[src/rtl/clk_mon_pkg.sv]
// Shared types and defaults for the divided-clock ratio monitor.
package clk_mon_pkg;

   typedef enum logic [1:0] {
      IDLE,
      SYNC,
      MEAS
   } mon_state_t;

   localparam int unsigned LOCK_CNT_DEFAULT = 4;

endpackage

[src/rtl/edge_sync.sv]
// Three-flop sampler of the monitored clock with one-cycle rise/fall strobes.
module edge_sync (
   input  logic i_ref_clk,
   input  logic i_rst_n,
   input  logic i_mon_clk,
   output logic o_rise,
   output logic o_fall
);

   logic s1, s2, s3;

   // NOTE: sequential state uses non-blocking assignments so every flop samples pre-edge values.
   always_ff @(posedge i_ref_clk or negedge i_rst_n) begin
      if (!i_rst_n) begin
         s1 <= 1'b0;
         s2 <= 1'b0;
         s3 <= 1'b0;
      end else begin
         s1 <= i_mon_clk;
         s2 <= s1;
         s3 <= s2;
      end
   end

   assign o_rise = s2 & ~s3;
   assign o_fall = ~s2 & s3;

endmodule

[src/rtl/clk_ratio_monitor.sv]
// Measures period and high phase of a divided clock in reference cycles and
// checks them against an expected ratio, reporting lock, mismatch and timeout.
module clk_ratio_monitor
   import clk_mon_pkg::*;
#(
   parameter int RATIO_WIDTH = 8,
   parameter int LOCK_CNT    = LOCK_CNT_DEFAULT
) (
   input  logic                   i_ref_clk,
   input  logic                   i_rst_n,
   input  logic                   i_en,
   input  logic                   i_mon_clk,
   input  logic [RATIO_WIDTH-1:0] i_exp_ratio,
   output logic [RATIO_WIDTH-1:0] o_meas_ratio,
   output logic [RATIO_WIDTH-1:0] o_high_cnt,
   output logic                   o_meas_valid,
   output logic                   o_lock,
   output logic                   o_mismatch,
   output logic                   o_timeout
);

   localparam int MW = $clog2(LOCK_CNT + 1);
   localparam logic [RATIO_WIDTH-1:0] PER_MAX = '1;
   localparam logic [RATIO_WIDTH-1:0] PER_ONE = RATIO_WIDTH'(1);
   localparam logic [RATIO_WIDTH-1:0] EXP_MIN = RATIO_WIDTH'(2);
   localparam logic [RATIO_WIDTH:0]   EXT_ONE = (RATIO_WIDTH + 1)'(1);
   localparam logic [MW-1:0]          LOCK_TGT = MW'(LOCK_CNT);
   localparam logic [MW-1:0]          MATCH_ONE = MW'(1);

   mon_state_t             state_q, state_d;
   logic                   rise, fall;
   logic [RATIO_WIDTH-1:0] per_cnt;
   logic [RATIO_WIDTH-1:0] high_q;
   logic [RATIO_WIDTH-1:0] meas_new;
   logic [RATIO_WIDTH:0]   meas_ext, twice_high;
   logic [MW-1:0]          match_cnt;
   logic                   timeout_hit, capture, duty_ok, good;

   edge_sync u_edge_sync (
      .i_ref_clk (i_ref_clk),
      .i_rst_n   (i_rst_n),
      .i_mon_clk (i_mon_clk),
      .o_rise    (rise),
      .o_fall    (fall)
   );

   always_ff @(posedge i_ref_clk or negedge i_rst_n) begin
      if (!i_rst_n) state_q <= IDLE;
      else          state_q <= state_d;
   end

   // NOTE: every output of this block is defaulted first so no path infers a latch.
   always_comb begin
      state_d     = state_q;
      timeout_hit = 1'b0;
      capture     = 1'b0;
      case (state_q)
         IDLE: if (i_en) state_d = SYNC;
         SYNC: begin
            if (per_cnt == PER_MAX) timeout_hit = 1'b1;
            else if (rise)          state_d     = MEAS;
         end
         MEAS: begin
            if (per_cnt == PER_MAX) begin
               timeout_hit = 1'b1;
               state_d     = SYNC;
            end else if (rise) begin
               capture = 1'b1;
            end
         end
         default: state_d = IDLE;
      endcase
      if (!i_en) begin
         state_d     = IDLE;
         timeout_hit = 1'b0;
         capture     = 1'b0;
      end
   end

   // Duty check in one extra bit: 2*high must land within one of the period.
   assign meas_new   = per_cnt + PER_ONE;
   assign meas_ext   = {1'b0, meas_new};
   assign twice_high = {high_q, 1'b0};
   assign duty_ok    = (twice_high == meas_ext) ||
                       (twice_high == meas_ext + EXT_ONE) ||
                       (twice_high == meas_ext - EXT_ONE);
   assign good       = (meas_new == i_exp_ratio) && (i_exp_ratio >= EXP_MIN) && duty_ok;

   always_ff @(posedge i_ref_clk or negedge i_rst_n) begin
      if (!i_rst_n) begin
         per_cnt      <= '0;
         high_q       <= '0;
         match_cnt    <= '0;
         o_meas_ratio <= '0;
         o_high_cnt   <= '0;
         o_meas_valid <= 1'b0;
         o_mismatch   <= 1'b0;
         o_timeout    <= 1'b0;
      end else if (!i_en) begin
         per_cnt      <= '0;
         high_q       <= '0;
         match_cnt    <= '0;
         o_meas_ratio <= '0;
         o_high_cnt   <= '0;
         o_meas_valid <= 1'b0;
         o_mismatch   <= 1'b0;
         o_timeout    <= 1'b0;
      end else begin
         o_meas_valid <= 1'b0;
         o_mismatch   <= 1'b0;
         if (timeout_hit) begin
            o_timeout <= 1'b1;
            match_cnt <= '0;
            per_cnt   <= '0;
         end else if (capture) begin
            o_meas_ratio <= meas_new;
            o_high_cnt   <= high_q;
            o_meas_valid <= 1'b1;
            o_timeout    <= 1'b0;
            per_cnt      <= '0;
            if (good) begin
               if (match_cnt != LOCK_TGT) match_cnt <= match_cnt + MATCH_ONE;
            end else begin
               o_mismatch <= 1'b1;
               match_cnt  <= '0;
            end
         end else begin
            case (state_q)
               SYNC: per_cnt <= rise ? '0 : per_cnt + PER_ONE;
               MEAS: begin
                  per_cnt <= per_cnt + PER_ONE;
                  if (fall) high_q <= meas_new;
               end
               default: per_cnt <= '0;
            endcase
         end
      end
   end

   assign o_lock = (match_cnt == LOCK_TGT);

endmodule
[config.mk]
export PLATFORM = ihp-sg13g2
export DESIGN_NAME = clk_ratio_monitor
export DESIGN_NICKNAME = d
export VERILOG_FILES = /design/src/rtl/clk_mon_pkg.sv /design/src/rtl/edge_sync.sv /design/src/rtl/clk_ratio_monitor.sv
export SDC_FILE = /design/constraint.sdc
export NUM_CORES = 1
export LEC_CHECK = 0
export BUFFER_PORTS_ARGS = -buffer_cell sg13g2_buf_1
export CORE_ASPECT_RATIO = 0.6
export CORE_MARGIN = 22
export CORE_UTILIZATION = 60
export DETAILED_ROUTE_END_ITERATION = 8
export HOLD_SLACK_MARGIN = 0.03
export PLACE_DENSITY = 0.87
export SLEW_MARGIN = 20
export SYNTH_ARGS = -nofsm -noshare
export SYNTH_HDL_FRONTEND = slang
export SYNTH_SLANG_ARGS = --single-unit
[constraint.sdc]
create_clock -name i_ref_clk -period 4.3 [get_ports i_ref_clk]
set_clock_uncertainty 0.2 [all_clocks]
set_input_delay 0.215 -clock i_ref_clk [delete_from_list [all_inputs] [get_ports i_ref_clk]]
set_output_delay 0.215 -clock i_ref_clk [all_outputs]
set_load 0.02 [all_outputs]
==> out/qor.csv <==
metric,value,unit
top cells by area in the synthesized netlist,"dfrbpq_1 (47%), a21oi_1 (5.7%), nand2_1 (4.9%), xnor2_1 (4.9%), nor2_1 (4.7%)",
status,"complete, no violations",
worst path required time,4210,ps
vias per cell,6.292,
worst r2r path cells,9,
wl on Metal2,4096,um
initial antenna violation count,0,
arrival time at the worst endpoint,2000,ps
MaxCap Viol Count,0,
core area,7125,um^2
"Distinct cells, synth",31,
Ys Warns,1,
Routed wire per std cell,24.37,um
final hold violations,0,
PortBufs,31,
num rows,17,
Area Overhead vs Synth,9.707,%
nets@finish,348,
Synth Cell Area,4467,um^2
die footprint,17220,um^2
Total Wirelength,8261,um
# H-tree levels,3,
Max VDD drop,2.167,mV
"Design Area, Final",4901,um^2
CTS Buf Count,9,
n_diodes,0,
startpoint class of the critical path,flip-flop,
vias in the first global route,2187,
Longest Clk Path Bufs,2,
# clock sinks,43,
flop2flop setup slack,2220,ps
Synth Area per Inst,15.73,um^2
Die H,110.8,um
Clock transition at path regs,50,ps
Ports,32,
Starting Density,62.69,%
pwr/cell area,153.8,nW/um^2
final hold slack,63.09,ps
Post-Syn Instances,284,
RR Startpoint,per_cnt[3],
buffers and inverters on the worst path,2,
Skew-Pair Late Insertion Delay,230,ps
Util after Layout,68.78,%
max_slew headroom,81.37,%
post-synth top area share,47.16,%
Synth area leader,dfrbpq_1,
via count,2133,
post-DP HPWL,6444,um
root buf cell,buf_4,
"commonest non-fill, non-tap cell in the layout",buf_1,
max-slew violation count,0,
Metal3 WL post-DR,3930,um
fmax,479.9,MHz
Initial DRC Count,146,
Crit Path Class,reg -> reg,
RSZ-0062 raised after global routing,no,
CTS tree,done,
Die Wd,155.4,um
Metal4 routed WL,198,um
Slew @ Worst Pin,467.2,ps
Seq cells post-synth,43,
Placed Area,4678,um^2
"commonest cells after routing, fill and taps aside","buf_1 (54), dfrbpq_1 (43), nand2_1 (30), nor2_1 (29), a21oi_1 (28)",
Worst Setup End Kind,flip-flop,
min cycle time layout,2084,ps
setup TNS,0,ps
Slowest cell on crit path,nand4_1,
DR DRC count,0,
worst-path cell chain,"nand4_1, nor2_2, nand2_2, nand4_1, buf_1, buf_1, nor2_1, a21oi_1, nor2_1",
sequential area share after synthesis,47.16,%
TAP cells,0,
P_leak,159.5,nW
Hold Crit Class,in -> async,
share of layout cells above drive strength 1,4.130,%
Worst path max stage delay,450,ps
Worst Path Max Fanout,8,
GR Overflow Total,0,
first-pass GRT wire length,13340,um
Synth Net Count,296,
setup violators final,0,
worst r2r dst,o_meas_ratio[1],
GRT Util Overall,6.784,%
pins over their fanout limit,0,
Pre-Repair DR Iteration Count,5,
# Post-CTS Setup Buffers,0,
largest net degree at the start of global routing,9,
post-route ant nets,0,
Tcrit/Tclk final,48.46,%
GPL Wtd Cong,0.4864,
"delay-heaviest family, CP",simple AND/OR/NAND/NOR gates,
## cells in the mapped netlist (all sizes together)
library cell	instances
dfrbpq	43
nand2	31
nor2	30
a21oi	28
nor3	18
buf	17
xnor2	15
inv	14
o21ai	13
nor2b	11
a21o	9
nand4	9
and2	8
nor4	8
xor2	7
a221oi	5
mux2	4
nand3	4
a22oi	2
and4	2
nand2b	2
nand3b	2
or2	1
or3	1
## worst register-to-register path, stage delays in order, from the launching register on
cell and delay [ps]:
dfrbpq_1 270, nand4_1 450, nor2_2 230, nand2_2 160, nand4_1 120, buf_1 160, buf_1 180, nor2_1 80
a21oi_1 70, nor2_1 40
## worst max path at each step
stage / start / to / slack [ps] / depth (start not counted)
floorplan: per_cnt[3] / match_cnt[1] / 2840 / 9
global placement: per_cnt[3] / o_meas_ratio[2] / 2400 / 9
detailed placement: per_cnt[3] / o_meas_ratio[1] / 2270 / 9
CTS: per_cnt[3] / o_meas_ratio[1] / 2260 / 9
global route: per_cnt[3] / o_meas_ratio[1] / 2040 / 9
finish: per_cnt[3] / o_meas_ratio[1] / 2220 / 9
## per-layer routing
layer,up-vias,global-route usage (%),share of wire [%]
Metal5,-,0,0.44
Metal3,46,11.58,48
Metal4,2,0,2.4
Metal2,971,16.07,50
Metal1,1114,-,-
## state kept, by name, indices dropped and copies added, names as in the netlist
| signal | cells |
|---|---|
| o_meas_valid | 1 |
| u_edge_sync.s1 | 1 |
| u_edge_sync.s3 | 1 |
| state_q | 2 |
| u_edge_sync.s2 | 1 |
| high_q | 8 |
| match_cnt | 3 |
| o_timeout | 1 |
| o_meas_ratio | 8 |
| o_high_cnt | 8 |
| per_cnt | 8 |
| o_mismatch | 1 |
## report_power, final
part	switching, mW	internal [mW]
registers	0.00221	0.542
clock network	0.0901	0.0803
logic	0.0240	0.0146
## cells by family after synthesis
group	Yosys count	synth area share, %
buffers and inverters	31	5.768
AO/OA/AOI/OAI	57	13.00
AND/OR/NAND/NOR	127	25.31
multiplexers	4	1.625
XOR/XNOR	22	7.149
flip-flops	43	47.16
## final cells by class
cell class	count	area (um^2)
sequential	43	2107
clock buffer	9	130.6
clock inverter	5	27.22
fill	343	2224
inverter	14	76.20
multi-input combinational	210	2103
timing repair buffer	58	457.2
## per-stage QoR
stage	total power [mW]	setup WS, ps	cells
detailed placement	0.5868	2268	321
CTS	0.7537	2259	339
finish	0.7535	2216	339
floorplan	0.5721	2836	284
global route	0.7711	2045	339
global placement	0.5861	2396	321
## repair_timing
action	CTS	global route
gates resized for setup	0	0
hold buffers	4	0
endpoints found under the hold margin	4	0
Power figures use the tool's default switching activity.
